File: src/rtl/sram_bank_sched_if.sv
// Requester-side bus of the SRAM bank scheduler. Two requesters share it;
// every per-requester field is packed with requester i in slice i.
//
// Handshake: requester i raises req[i] together with we/addr/en/wdata and
// holds all of them stable until it sees gnt[i]. gnt[i] is a one-cycle
// pulse (during phase 0) and marks the cycle in which the fields have
// already been captured, so the requester may change or drop them from the
// next cycle on. A read later returns exactly one rvalid[i] pulse; rdata_a
// and rdata_b are valid during that pulse and held until the next read
// capture. Writes return no rvalid.
interface sram_bank_sched_if #(
  parameter int WIDTH     = 16,
  parameter int ADDR_BITS = 5
);
  logic [1:0]             req;
  logic [1:0]             we;
  logic [2*ADDR_BITS-1:0] addr_a;
  logic [2*ADDR_BITS-1:0] addr_b;
  logic [1:0]             en_a;
  logic [1:0]             en_b;
  logic [2*WIDTH-1:0]     wdata;
  logic [1:0]             gnt;
  logic [1:0]             rvalid;
  logic [WIDTH-1:0]       rdata_a;
  logic [WIDTH-1:0]       rdata_b;

  modport master (
    output req, we, addr_a, addr_b, en_a, en_b, wdata,
    input  gnt, rvalid, rdata_a, rdata_b
  );

  modport slave (
    input  req, we, addr_a, addr_b, en_a, en_b, wdata,
    output gnt, rvalid, rdata_a, rdata_b
  );
endinterface

File: src/rtl/sram_bank_sched.sv
// Phase-sequenced controller and two-requester round-robin arbiter for a
// 2-port SRAM bank. Time is cut into slots of PHASES cycles; one granted
// transaction per slot drives word lines, data and enables in fixed order.
// Every output is registered from the next-phase value, so "at phK" means
// the output is visible while phase_o == K.
module sram_bank_sched #(
  parameter int WIDTH     = 16,
  parameter int WORDS     = 32,
  parameter int ADDR_BITS = 5,
  parameter int PHASES    = 10
) (
  input  logic                 clk,
  input  logic                 reset,
  sram_bank_sched_if.slave     req_if,
  output logic [WORDS-1:0]     wordA_o,
  output logic [WORDS-1:0]     wordB_o,
  output logic                 ReadEn_o,
  output logic                 WriteEn_o,
  output logic [WIDTH-1:0]     din_o,
  input  logic [WIDTH-1:0]     outA_i,
  input  logic [WIDTH-1:0]     outB_i,
  output logic [3:0]           phase_o,
  output logic                 busy_o
);

  localparam logic [3:0] LAST_PH = 4'(PHASES - 1);

  // Phase counter and its next value; phase_q is also the exposed sequencer state.
  logic [3:0]           phase_q, phase_d;
  logic                 busy_q;
  logic                 rr_q;          // requester granted most recently
  logic [1:0]           gnt_q, rvalid_q;
  logic [WORDS-1:0]     word_a_q, word_b_q;
  logic                 read_en_q, write_en_q;
  logic [WIDTH-1:0]     din_q, rdata_a_q, rdata_b_q;

  // Slot registers: the winning request, frozen for the whole slot.
  logic                 slot_id_q, slot_we_q, slot_en_a_q, slot_en_b_q;
  logic [ADDR_BITS-1:0] slot_addr_a_q, slot_addr_b_q;
  logic [WIDTH-1:0]     slot_wdata_q;

  // Arbitration result from the live request inputs.
  logic                 win_valid, win_id;

  // Next phase: free-running modulo PHASES.
  always_comb begin
    phase_d = (phase_q == LAST_PH) ? 4'd0 : phase_q + 4'd1;
  end

  // Round-robin pick: on contention the requester not granted last wins.
  always_comb begin
    win_valid = |req_if.req;
    if (req_if.req == 2'b11) win_id = ~rr_q;
    else                     win_id = req_if.req[1];
  end

  // Slot sequencer: grant/latch entering ph0, then array phases in order.
  always_ff @(posedge clk) begin
    if (reset) begin
      phase_q       <= '0;
      busy_q        <= 1'b0;
      rr_q          <= 1'b1;
      gnt_q         <= '0;
      rvalid_q      <= '0;
      word_a_q      <= '0;
      word_b_q      <= '0;
      read_en_q     <= 1'b0;
      write_en_q    <= 1'b0;
      din_q         <= '0;
      rdata_a_q     <= '0;
      rdata_b_q     <= '0;
      slot_id_q     <= 1'b0;
      slot_we_q     <= 1'b0;
      slot_en_a_q   <= 1'b0;
      slot_en_b_q   <= 1'b0;
      slot_addr_a_q <= '0;
      slot_addr_b_q <= '0;
      slot_wdata_q  <= '0;
    end else begin
      phase_q    <= phase_d;
      gnt_q      <= '0;
      rvalid_q   <= '0;
      read_en_q  <= 1'b0;
      write_en_q <= 1'b0;

      if (phase_d == 4'd0) begin
        busy_q   <= win_valid;
        word_a_q <= '0;
        word_b_q <= '0;
        din_q    <= '0;
        if (win_valid) begin
          gnt_q         <= 2'b01 << win_id;
          rr_q          <= win_id;
          slot_id_q     <= win_id;
          slot_we_q     <= req_if.we[win_id];
          slot_en_a_q   <= req_if.en_a[win_id];
          slot_en_b_q   <= req_if.en_b[win_id];
          slot_addr_a_q <= win_id ? req_if.addr_a[ADDR_BITS +: ADDR_BITS]
                                  : req_if.addr_a[0 +: ADDR_BITS];
          slot_addr_b_q <= win_id ? req_if.addr_b[ADDR_BITS +: ADDR_BITS]
                                  : req_if.addr_b[0 +: ADDR_BITS];
          slot_wdata_q  <= win_id ? req_if.wdata[WIDTH +: WIDTH]
                                  : req_if.wdata[0 +: WIDTH];
        end
      end

      // Idle slots leave every array signal at its cleared value.
      if (busy_q) begin
        if (phase_d == 4'd2) begin
          word_a_q <= slot_en_a_q ? (WORDS'(1) << slot_addr_a_q) : '0;
          word_b_q <= slot_en_b_q ? (WORDS'(1) << slot_addr_b_q) : '0;
        end
        if (phase_d == 4'd4) din_q <= slot_we_q ? slot_wdata_q : '0;
        if (!slot_we_q && (phase_d == 4'd6 || phase_d == 4'd7)) read_en_q <= 1'b1;
        if (slot_we_q && phase_d == 4'd8) write_en_q <= 1'b1;
        // Array data is sampled at the end of ph7, after two ReadEn cycles.
        if (!slot_we_q && phase_d == 4'd8) begin
          rdata_a_q <= outA_i;
          rdata_b_q <= outB_i;
          rvalid_q  <= 2'b01 << slot_id_q;
        end
      end
    end
  end

  assign req_if.gnt     = gnt_q;
  assign req_if.rvalid  = rvalid_q;
  assign req_if.rdata_a = rdata_a_q;
  assign req_if.rdata_b = rdata_b_q;
  assign wordA_o        = word_a_q;
  assign wordB_o        = word_b_q;
  assign ReadEn_o       = read_en_q;
  assign WriteEn_o      = write_en_q;
  assign din_o          = din_q;
  assign phase_o        = phase_q;
  assign busy_o         = busy_q;

endmodule
File: src/flat_wrapper.sv
// flat-port wrapper written by rule: the top's interface ports become plain ports
module sram_bank_sched_flat 
#(
  parameter int WIDTH     = 16,
  parameter int WORDS     = 32,
  parameter int ADDR_BITS = 5,
  parameter int PHASES    = 10
)
  (clk, reset, wordA_o, wordB_o, ReadEn_o, WriteEn_o, din_o, outA_i, outB_i, phase_o, busy_o, req_if_req, req_if_we, req_if_addr_a, req_if_addr_b, req_if_en_a, req_if_en_b, req_if_wdata, req_if_gnt, req_if_rvalid, req_if_rdata_a, req_if_rdata_b);
  sram_bank_sched_if #(.WIDTH(WIDTH), .ADDR_BITS(ADDR_BITS)) req_if_i ();
  input  logic clk;
  input  logic reset;
  output logic [WORDS-1:0] wordA_o;
  output logic [WORDS-1:0] wordB_o;
  output logic ReadEn_o;
  output logic WriteEn_o;
  output logic [WIDTH-1:0] din_o;
  input  logic [WIDTH-1:0] outA_i;
  input  logic [WIDTH-1:0] outB_i;
  output logic [3:0] phase_o;
  output logic busy_o;
  input wire logic [$bits(req_if_i.req)-1:0] req_if_req;
  input wire logic [$bits(req_if_i.we)-1:0] req_if_we;
  input wire logic [$bits(req_if_i.addr_a)-1:0] req_if_addr_a;
  input wire logic [$bits(req_if_i.addr_b)-1:0] req_if_addr_b;
  input wire logic [$bits(req_if_i.en_a)-1:0] req_if_en_a;
  input wire logic [$bits(req_if_i.en_b)-1:0] req_if_en_b;
  input wire logic [$bits(req_if_i.wdata)-1:0] req_if_wdata;
  output wire logic [$bits(req_if_i.gnt)-1:0] req_if_gnt;
  output wire logic [$bits(req_if_i.rvalid)-1:0] req_if_rvalid;
  output wire logic [$bits(req_if_i.rdata_a)-1:0] req_if_rdata_a;
  output wire logic [$bits(req_if_i.rdata_b)-1:0] req_if_rdata_b;
  assign req_if_i.req = req_if_req;
  assign req_if_i.we = req_if_we;
  assign req_if_i.addr_a = req_if_addr_a;
  assign req_if_i.addr_b = req_if_addr_b;
  assign req_if_i.en_a = req_if_en_a;
  assign req_if_i.en_b = req_if_en_b;
  assign req_if_i.wdata = req_if_wdata;
  assign req_if_gnt = req_if_i.gnt;
  assign req_if_rvalid = req_if_i.rvalid;
  assign req_if_rdata_a = req_if_i.rdata_a;
  assign req_if_rdata_b = req_if_i.rdata_b;
  sram_bank_sched #(.WIDTH(WIDTH), .WORDS(WORDS), .ADDR_BITS(ADDR_BITS), .PHASES(PHASES)) u_core (.clk(clk), .reset(reset), .req_if(req_if_i), .wordA_o(wordA_o), .wordB_o(wordB_o), .ReadEn_o(ReadEn_o), .WriteEn_o(WriteEn_o), .din_o(din_o), .outA_i(outA_i), .outB_i(outB_i), .phase_o(phase_o), .busy_o(busy_o));
endmodule
File: config.mk
export PLATFORM = asap7
export DESIGN_NAME = sram_bank_sched_flat
export DESIGN_NICKNAME = d
export VERILOG_FILES = /design/src/rtl/sram_bank_sched_if.sv /design/src/rtl/sram_bank_sched.sv /design/src/flat_wrapper.sv
export SDC_FILE = /design/constraint.sdc
export NUM_CORES = 1
export LEC_CHECK = 0
export ABC_AREA = 1
export BUFFER_PORTS_ARGS = -buffer_cell BUFx4_ASAP7_75t_R
export CAP_MARGIN = 20
export CORE_UTILIZATION = 30
export CORNER = TC
export DETAILED_ROUTE_END_ITERATION = 7
export MAX_ROUTING_LAYER = M5
export PLACE_DENSITY = 0.51
export RECOVER_POWER = 50
export SETUP_SLACK_MARGIN = 2.0
export SYNTH_ARGS = -nofsm -noshare
export SYNTH_HDL_FRONTEND = slang
export SYNTH_SLANG_ARGS = --single-unit
export TNS_END_PERCENT = 10
File: constraint.sdc
# times in ps, capacitances in fF
create_clock -name clk -period 270 [get_ports clk]
set_input_delay 0 -clock clk [delete_from_list [all_inputs] [get_ports clk]]
set_output_delay 0 -clock clk [all_outputs]
set_load 3 [all_outputs]
==> impl_metrics.toml, run 1 <==
[finish]
multiInputGateArea_um2 = 65.4
fin_util = 0.427
insertedDiodeCount = 0
final_nets = 1487
ff_latch_area_um2 = 44.9
fillers = 1989
drive_gt1_frac = 0.510
area_growth_pct = 40.7

[sta]
setup_viol = 89
finalClockSkew_ps = 6.35
hold_viol = 0
worst_slew_pin_slew_ps = 243
rsz0062_at_grt = "true"
fin_ws_ps = -15.7
clock.fmax_mhz = 3500
fin_crit_sh = 1.06
layout_min_cycle_time_ps = 286
report.final.slew_viol_count = 0
maxSlewHeadroom = 0.241

[synthesis]
synth.area.top_cells = "DFFHQNx1, NAND3x1, AOI21x1"
yosys.area_share.simple = 0.303
synth-compound-area-share = 0.214
synth_most_common_cell = "INVx1"
syn_nets = 1038
synth_area_um2 = 125
synth_ff_type = "DFFHQNx1"
ys_ff_latch = 154
avgSynthCellArea_um2 = 0.133
yosysWarningCount = 1
ys_seq_area_frac = 0.359
syn_inst = 944
synth.top_cell.area_share = 0.359
ys_top_cells_by_count = "INVx1, DFFHQNx1, AOI21x1"
synth.distinct_cells = 30
synth_comb_area_leader = "simple AND/OR/NAND/NOR gates"
synthAdderAreaFrac = 0
async_reset_ff_frac = 0
yosys.area_share.xor_xnor = 0.00384
yosysTopAreaCell = "DFFHQNx1"

[routing]
via_per_inst = 6.05
wire_per_inst_um = 1.96
first_pass_iters = 3
dr.first_iter.drc_count = 128
wl_m3_mm = 1.42
postRouteAntennaNets = 0
drc = 0
wl_m2_mm = 1.25
vias = 9405
wl_mm = 3.04
wl_m4_um = 237

[power]
power.density_mw_per_mm2 = 9640
leakagePower_nw = 189
irDropWorstVdd_mv = 4.44

[placement]
dp_hpwl_mm = 2.12
pre_cts_slack_ps = -17.1
port_buffers = 216
place_congestion = 0.573

[clock_network]
cts_made_buffers = 17
clock_sinks = 154
cts_buffer_depth = 2
htreeDepth = 4
cts_tree = "built"
clk_pin_slew_ps = 17
cts_root_buffer = "BUFx4"
clk_latency_ps = 88

[critical_path]
critPathCaptureType = "flop"
path_class = "reg2reg"
cp_data_arrival_time_ps = 351
path_max_fanout = 10
worst_setup_path_start_kind = "flop"
crit_required_ps = 336

[global_routing]
grt_max_degree = 57
grt-ovfl-total = 0
grt_usage = 0.0986
grt_pass1_wl_mm = 4.81
grt_pass1_vias = 9343

[floorplan]
initial_utilization = 0.304
die_area_um2 = 503
die_h_um = 22.4
core-area_um2 = 412
ios = 217
fp-row-count = 75
die_w_um = 22.4

[hold_path]
hold_class = "in2reg"

[outcome]
failed_checks = "negative setup slack"
outcome = "complete, but fails checks"

[job]
drv_cap = 0
[cell families (layout without fill, tap and decap cells)]
kind of cell	count (synthesis)	in the layout
buffers and inverters	238	699
AOI/OAI and AO/OA	245	245
DFF	154	154
xor gates and xnor gates	3	3
and+or+nand+nor	304	304
[critical path: stages, from the launching register on]
cell and delay, ps:
DFFHQNx2 77, NOR2x2 19, BUFx6f 21, NAND2x2 8
NOR2x1 14, OAI21x1 15, AOI21x1 22, BUFx4f 31
BUFx12f 26, NAND2x2 11, AOI21x1 12
[per-stage QoR]
| step | power [W] | hold slack (ps) | area [µm²] | setup TNS [ps] | std cells |
|---|---|---|---|---|---|
| floorplan | 0.000839 | 25.1 | 125 | 0 | 944 |
| global placement | 0.000891 | 25.3 | 151 | -803 | 1295 |
| detailed placement | 0.000891 | 25.3 | 151 | -992 | 1295 |
| CTS | 0.00171 | 0.608 | 176 | -544 | 1551 |
| global route | 0.00174 | 0.413 | 176 | -1855 | 1555 |
| finish | 0.00170 | 7.36 | 176 | -806 | 1555 |
[report_power, final]
part | internal [W] | switching (W)
clock network | 0.000486 | 0.000278
registers | 0.000684 | 0.00000287
logic | 0.000133 | 0.000115
total | 0.00130 | 0.000395
[path summary, 6_finish.rpt]
| kind | slack [ps] | to | startpoint | depth (start not counted) |
|---|---|---|---|---|
| worst max register to register | -16 | u_core.wordB_o[29] | u_core.phase_o[1] | 10 |
| worst min-delay path | 7 | u_core.slot_wdata_q[15] | req_if_wdata[15] | 6 |
| worst min register to register | 55 | u_core.req_if.rvalid[0] | u_core.slot_id_q | 1 |
| worst max-delay path | -16 | u_core.wordB_o[29] | u_core.phase_o[1] | 10 |
[flip-flops by register name (all words and copies together), names as in the netlist]
| register | cells |
|---|---|
| u_core.wordA_o | 32 |
| u_core.wordB_o | 32 |
| u_core.din_o | 16 |
| u_core.req_if.rdata_a | 16 |
| u_core.req_if.rdata_b | 16 |
| u_core.slot_wdata_q | 16 |
| u_core.slot_addr_a_q | 5 |
| u_core.slot_addr_b_q | 5 |
| u_core.phase_o | 4 |
| u_core.req_if.gnt | 2 |
| u_core.req_if.rvalid | 2 |
| u_core.ReadEn_o | 1 |
| u_core.WriteEn_o | 1 |
| u_core.busy_o | 1 |
| u_core.rr_q | 1 |
| u_core.slot_en_a_q | 1 |
| u_core.slot_en_b_q | 1 |
| u_core.slot_id_q | 1 |
| u_core.slot_we_q | 1 |
[cell usage in the layout, fill, tap and decap left out, types with 2 or more instances in the layout]
master and count:
AO21x1 31, BUFx12f 3, XOR2x2 3, BUFx24 7
AND4x1 23, OAI21x1 35, INVx1 153, BUFx16f 2
OA21x2 65, BUFx6f 21, NAND3x1 87, BUFx4 216
AND3x1 5, INVx4 2, AOI21x1 113, INVx3 4
INVx2 3, NOR2x2 6, DFFHQNx1 153, BUFx2 222
AND2x2 31, NAND2x1 51, BUFx4f 4, NAND2x2 62
AND5x1 24, NOR2x1 13, BUFx3 41, BUFx10 18
[per-layer routing]
layer / track usage / vias up / share of wire
M3: 0.145 / 375 / 0.47
M2: 0.166 / 4922 / 0.41
M4: 0.0332 / 150 / 0.078
M1: - / 3958 / -
M5: 0.0285 / 0 / 0.045
M6: - / 0 / 0
M7: - / - / 0
[cell type report]
type / instances / share of cell area
clock inverters: 4 / 0.00306
well taps: 150 / 0.0248
repair buffers: 508 / 0.270
multi-input cells: 552 / 0.372
clock buffers: 27 / 0.0349
flip-flops and latches: 154 / 0.255
inverters: 160 / 0.0410
[timing repair]
action | in CTS | in global routing
pin swaps | 9 | 6
setup endpoints to repair | 139 | 133
endpoints found under the hold margin | 152 | 4
gates resized for setup | 22 | 2
setup buffers | 5 | 0
gates cloned | 5 | 0
hold buffers | 215 | 4
Note: power is estimated with default switching activity, not from simulation.
==> run 2, diff against run 1 <==
- PLACE_DENSITY: 0.51 -> 0.49
- clock period: 270 -> 351 ps (I/O delays scaled with it)
==> run 2 against run 1 <==
  * The run now ends clean
  * Clock skew grew 0.25 ps
  * Final cell count decreased by 2.7%
  * Maximum frequency shrank 13%
  * Critical endpoint is now u_core.wordB_o[23]
  * Sequential cell count stayed put
  * Sequential share of layout area is 0.86 points higher
  * Global-route usage is 0.26 points lower
  * Clock power shrank 24%
  * Via count shrank 2.5%
==> impl_metrics.toml, run 2 (synthesis gave the netlist of run 1 again) <==
[sta]
layout_min_cycle_time_ps = 327
worst_slew_pin_slew_ps = 275
finalClockSkew_ps = 6.60
fin_crit_sh = 0.932
hold_viol = 0
tns_ps = 0
setup_viol = 0
rsz0062_at_grt = "false"
maxSlewHeadroom = 0.142
clock.fmax_mhz = 3060
fin_ws_ps = 23.7
report.final.slew_viol_count = 0

[hold_path]
hp-start = "req_if_req[0]"
hold-path-cell-count = 5
hold-path-endpoint = "u_core.req_if.gnt[0]"
hold_class = "in2reg"

[placement]
dp_cells = 1263
place_congestion = 0.566
dp_hpwl_mm = 2.05
port_buffers = 216
pre_cts_slack_ps = 18.6
placedInstanceArea_um2 = 148

[routing]
dr.first_iter.drc_count = 133
wl_m3_mm = 1.37
drc = 0
wire_per_inst_um = 1.96
first_pass_iters = 4
via_per_inst = 6.06
wl_m2_mm = 1.26
vias = 9174
wl_mm = 2.97
postRouteAntennaNets = 0
wl_m4_um = 222

[global_routing]
grt_usage = 0.0960
grt_max_degree = 75
grt_pass1_vias = 9028
grt-ovfl-total = 0
grt_pass1_wl_mm = 4.67

[floorplan]
ios = 217
initial_utilization = 0.304
fp-row-count = 75
die_h_um = 22.4
die_w_um = 22.4
core-area_um2 = 412
die_area_um2 = 503

[finish]
drive_gt1_frac = 0.489
final_nets = 1444
finalNonFillerCells = 1513
finalInstanceArea_um2 = 170
area_growth_pct = 36.1
insertedDiodeCount = 0
final_common_cell = "BUFx2"
final_cell_mix = "BUFx2, BUFx4, INVx1"

[job]
drv_cap = 0

[critical_path]
path_cells = "NOR2x1 -> XOR2x2 -> NOR2x2 -> BUFx10 -> NAND3x1 -> AOI21x1"
r2r_slack_ps = 24
path_class = "reg2reg"
reg2reg_to = "u_core.wordB_o[23]"
critPathCaptureType = "flop"
cp_data_arrival_time_ps = 401
cpPeakStageDelay_ps = 79
reg2reg_depth = 6
crit_required_ps = 425
worst_setup_path_start_kind = "flop"
path_max_fanout = 45
r2r_start = "u_core.phase_o[1]"
critPathSlowestCell = "DFFHQNx1"

[power]
irDropWorstVdd_mv = 2.59
leakagePower_nw = 177
power.density_mw_per_mm2 = 7540

[outcome]
outcome = "completed"

[clock_network]
htreeDepth = 4
cts_made_buffers = 17
cts_tree = "built"
clk_pin_slew_ps = 19
clock_sinks = 154
cts_buffer_depth = 2
clk_latency_ps = 89
cts_root_buffer = "BUFx4"
run 2: cell count changes in the layout (fill, tap and decap cells not counted), sizes merged:
cell / change
BUF: -44
CKINVDC: +1
INV: +1
run 2: critical path: cells and delay by family, from the launching register on:
family	cells	cell delay, ps
AO/OA/AOI/OAI	1	16
AND/OR/NAND/NOR	3	96
flip-flops	1	79
XOR/XNOR	1	49
buffers and inverters	1	31
run 2: how the worst max path moves through the flow:
| stage | cells after the start | slack [ps] | startpoint | endpoint |
|---|---|---|---|---|
| 6_report | 6 | 24 | u_core.phase_o[1] | u_core.wordB_o[23] |
| 5_1_grt | 7 | 11 | u_core.phase_o[1] | u_core.wordA_o[10] |
| 4_1_cts | 7 | 10 | u_core.phase_o[1] | u_core.wordB_o[6] |
| 3_5_place_dp | 7 | 19 | u_core.phase_o[1] | u_core.wordB_o[18] |
| 3_3_place_gp | 7 | 23 | u_core.phase_o[1] | u_core.wordB_o[6] |
| 2_1_floorplan | 8 | 78 | u_core.phase_o[0] | u_core.din_o[10] |
run 2: routing by layer:
| layer | vias to the layer above | share of wire | global-route usage |
|---|---|---|---|
| M1 | 3874 | - | - |
| M7 | - | 0 | - |
| M6 | 0 | 0 | - |
| M5 | 0 | 0.039 | 0.0256 |
| M2 | 4793 | 0.42 | 0.164 |
| M3 | 376 | 0.46 | 0.141 |
| M4 | 131 | 0.075 | 0.0316 |
run 2: stage by stage:
stage | total power [W] | util | hold slack (ps)
CTS | 0.00130 | 0.413 | 0.746
global placement | 0.000680 | 0.358 | 43.3
detailed placement | 0.000681 | 0.358 | 42.2
finish | 0.00128 | 0.413 | 6.94
floorplan | 0.000645 | - | 25.1
global route | 0.00132 | 0.413 | 0.00197
run 2: layout make-up:
type | instances | area [µm²]
sequential | 154 | 44.9
multi-input combinational | 552 | 65.1
tap | 150 | 4.37
fill | 2040 | 242
inverter | 160 | 7.19
clock buffer | 26 | 5.83
timing repair buffer | 465 | 41.8
clock inverter | 6 | 1.04
run 2: where the power goes:
group	switching [W]	internal (W)	total (W)
registers	0.00000354	0.000525	0.000529
clock network	0.000224	0.000360	0.000584
logic	0.0000824	0.0000893	0.000172
run 2: timing repair:
item	CTS	global route
endpoints found under the setup margin	0	40
gates resized for setup	0	0
endpoints found under the hold margin	96	3
setup buffers	0	1
hold buffers	214	3
==> run 3, diff against run 2 <==
- HOLD_SLACK_MARGIN: default -> 8.0
- RECOVER_POWER: 50 -> 100
==> run 3 against run 2 <==
  * Register-to-register slack got worse by 6 ps
  * Final cell count rose by 2.3%
  * Critical path depth rose by 1
  * Global-route usage rose by 0.11 points
  * Sequential share of layout area fell by 0.30 points
  * Critical path type unchanged
  * Sequential power barely moved
  * Highest routed layer unchanged
  * Utilization rose by 0.47 points
  * Sequential cell count did not move
  * Clock skew barely moved
  * Wire length rose by 0.84%
  * Total power fell by 0.14%
==> impl_metrics.toml, run 3 (synthesis gave the netlist of run 1 again) <==
[finish]
final_cell_mix = "BUFx2, BUFx4, INVx1"
area_growth_pct = 37.6
fin_util = 0.418
drive_gt1_frac = 0.496
insertedDiodeCount = 0
final_common_cell = "BUFx2"
finalInstanceArea_um2 = 172
final_nets = 1479

[critical_path]
r2r_slack_ps = 18
cpPeakStageDelay_ps = 79
reg2reg_depth = 7
path_max_fanout = 32
path_cells = "NOR2x1 -> XOR2x2 -> NOR2x1 -> OAI21x1 -> BUFx4f -> OAI21x1 -> AOI21x1"
endpoint = "u_core.slot_wdata_q[3]"
cp_data_arrival_time_ps = 399
cp_top_family = "flip-flops"
crit_required_ps = 417
path_depth = 7
worst_setup_path_start_kind = "flop"
critPathCaptureType = "flop"
cp-startpoint = "u_core.phase_o[1]"
critPathSlowestCell = "DFFHQNx1"
path_class = "reg2reg"
reg2reg_to = "u_core.slot_wdata_q[3]"
crit_buf_inv = 1
r2r_start = "u_core.phase_o[1]"

[routing]
vias = 9297
postRouteAntennaNets = 0
wl_m2_mm = 1.24
drc = 0
dr.first_iter.drc_count = 130
via_per_inst = 6.01
wl_mm = 3.00
wl_m4_um = 236
wl_m3_mm = 1.40
first_pass_iters = 4
wire_per_inst_um = 1.94

[sta]
setup_viol = 0
finalClockSkew_ps = 6.56
rsz0062_at_grt = "false"
tns_ps = 0
fin_crit_sh = 0.949
worst_slew_pin_slew_ps = 265
clock.fmax_mhz = 3000
fin_hold_ws_ps = 13.2
layout_min_cycle_time_ps = 333
maxSlewHeadroom = 0.172
report.final.slew_viol_count = 0
hold_viol = 0

[power]
swShare = 0.241
power.density_mw_per_mm2 = 7450
seq_power_share = 0.412
pwr-share-clk = 0.455
p_switching_w = 0.000309
leakagePower_nw = 180
irDropWorstVdd_mv = 2.59
pwr-share-comb = 0.133
intPower_w = 0.000974

[floorplan]
fp-row-count = 75
initial_utilization = 0.304
ios = 217
die_w_um = 22.4
core-area_um2 = 412
die_area_um2 = 503
die_h_um = 22.4

[clock_network]
cts_tree = "built"
clock_sinks = 154
ctsResizeCount = 0
cts_buffer_depth = 2
htreeDepth = 4
clk_latency_ps = 89
clk_pin_slew_ps = 16
cts_made_buffers = 17
cts_root_buffer = "BUFx4"

[placement]
dp_hpwl_mm = 2.05
place_congestion = 0.566
port_buffers = 216
placedInstanceArea_um2 = 148

[outcome]
outcome = "completed"

[global_routing]
grt-ovfl-total = 0
grt_max_degree = 75
grt_usage = 0.0971
grt_pass1_wl_mm = 4.73
grt_pass1_vias = 9246

[job]
drv_cap = 0

[hold_path]
hold_class = "in2reg"
[run 3: cell count changes in the layout (fill, tap and decap cells not counted), moves of 2 or more]
cell	delta
NAND2x1	+6
BUFx4f	+2
NAND2x2	-6
BUFx6f	-2
BUFx2	+35
[run 3: worst min path at each step]
stage	depth (start not counted)	slack [ps]	to	start
after floorplan	2	25	u_core.req_if.rdata_a[15]	outA_i[15]
after global placement	3	43	u_core.WriteEn_o	reset
after detailed placement	3	42	u_core.WriteEn_o	reset
after CTS	7	9	u_core.slot_wdata_q[13]	req_if_wdata[13]
after global routing	7	9	u_core.slot_wdata_q[12]	req_if_wdata[12]
final	5	13	u_core.busy_o	req_if_req[0]
[run 3: routing by layer]
metal | part of all wire | up-vias | GRT usage
M7 | 0 | - | -
M6 | 0 | 0 | -
M5 | 0.041 | 0 | 0.0257
M4 | 0.079 | 134 | 0.0325
M3 | 0.47 | 378 | 0.144
M2 | 0.41 | 4841 | 0.164
M1 | - | 3944 | -
[run 3: power by group through the flow]
stage	Sequential [W]	Combinational (W)	Clock [W]
after global placement	0.000547	0.000133	0
after detailed placement	0.000547	0.000133	0
after floorplan	0.000545	0.0000999	0
after global routing	0.000528	0.000179	0.000610
final	0.000529	0.000170	0.000584
after CTS	0.000529	0.000173	0.000596
[run 3: area by class of cell]
type	instances	area, µm²
inverter	160	7.16
clock buffer	26	5.83
timing repair buffer	500	44.2
clock inverter	6	1.04
multi-input combinational	552	64.7
fill	2063	240
sequential	154	44.9
tap	150	4.37
[run 3: worst reg2reg max path: stages, from the launching register on]
cell and delay [ps]:
DFFHQNx1 79, NOR2x1 40, XOR2x2 48, NOR2x1 18, OAI21x1 16, BUFx4f 49
OAI21x1 50, AOI21x1 14
[run 3: metrics by stage]
| step | std cells | power (W) | setup slack [ps] |
|---|---|---|---|
| global route | 1548 | 0.00132 | 6.14 |
| CTS | 1547 | 0.00130 | 9.67 |
| detailed placement | 1263 | 0.000681 | 18.6 |
| floorplan | 944 | 0.000645 | 78.4 |
| finish | 1548 | 0.00128 | 18.1 |
| global placement | 1263 | 0.000680 | 23.2 |
[run 3: what timing repair did]
action,CTS,global route
setup buffers,0,1
endpoints found under the setup margin,0,40
hold buffers,252,0
hold endpoints to repair,150,0
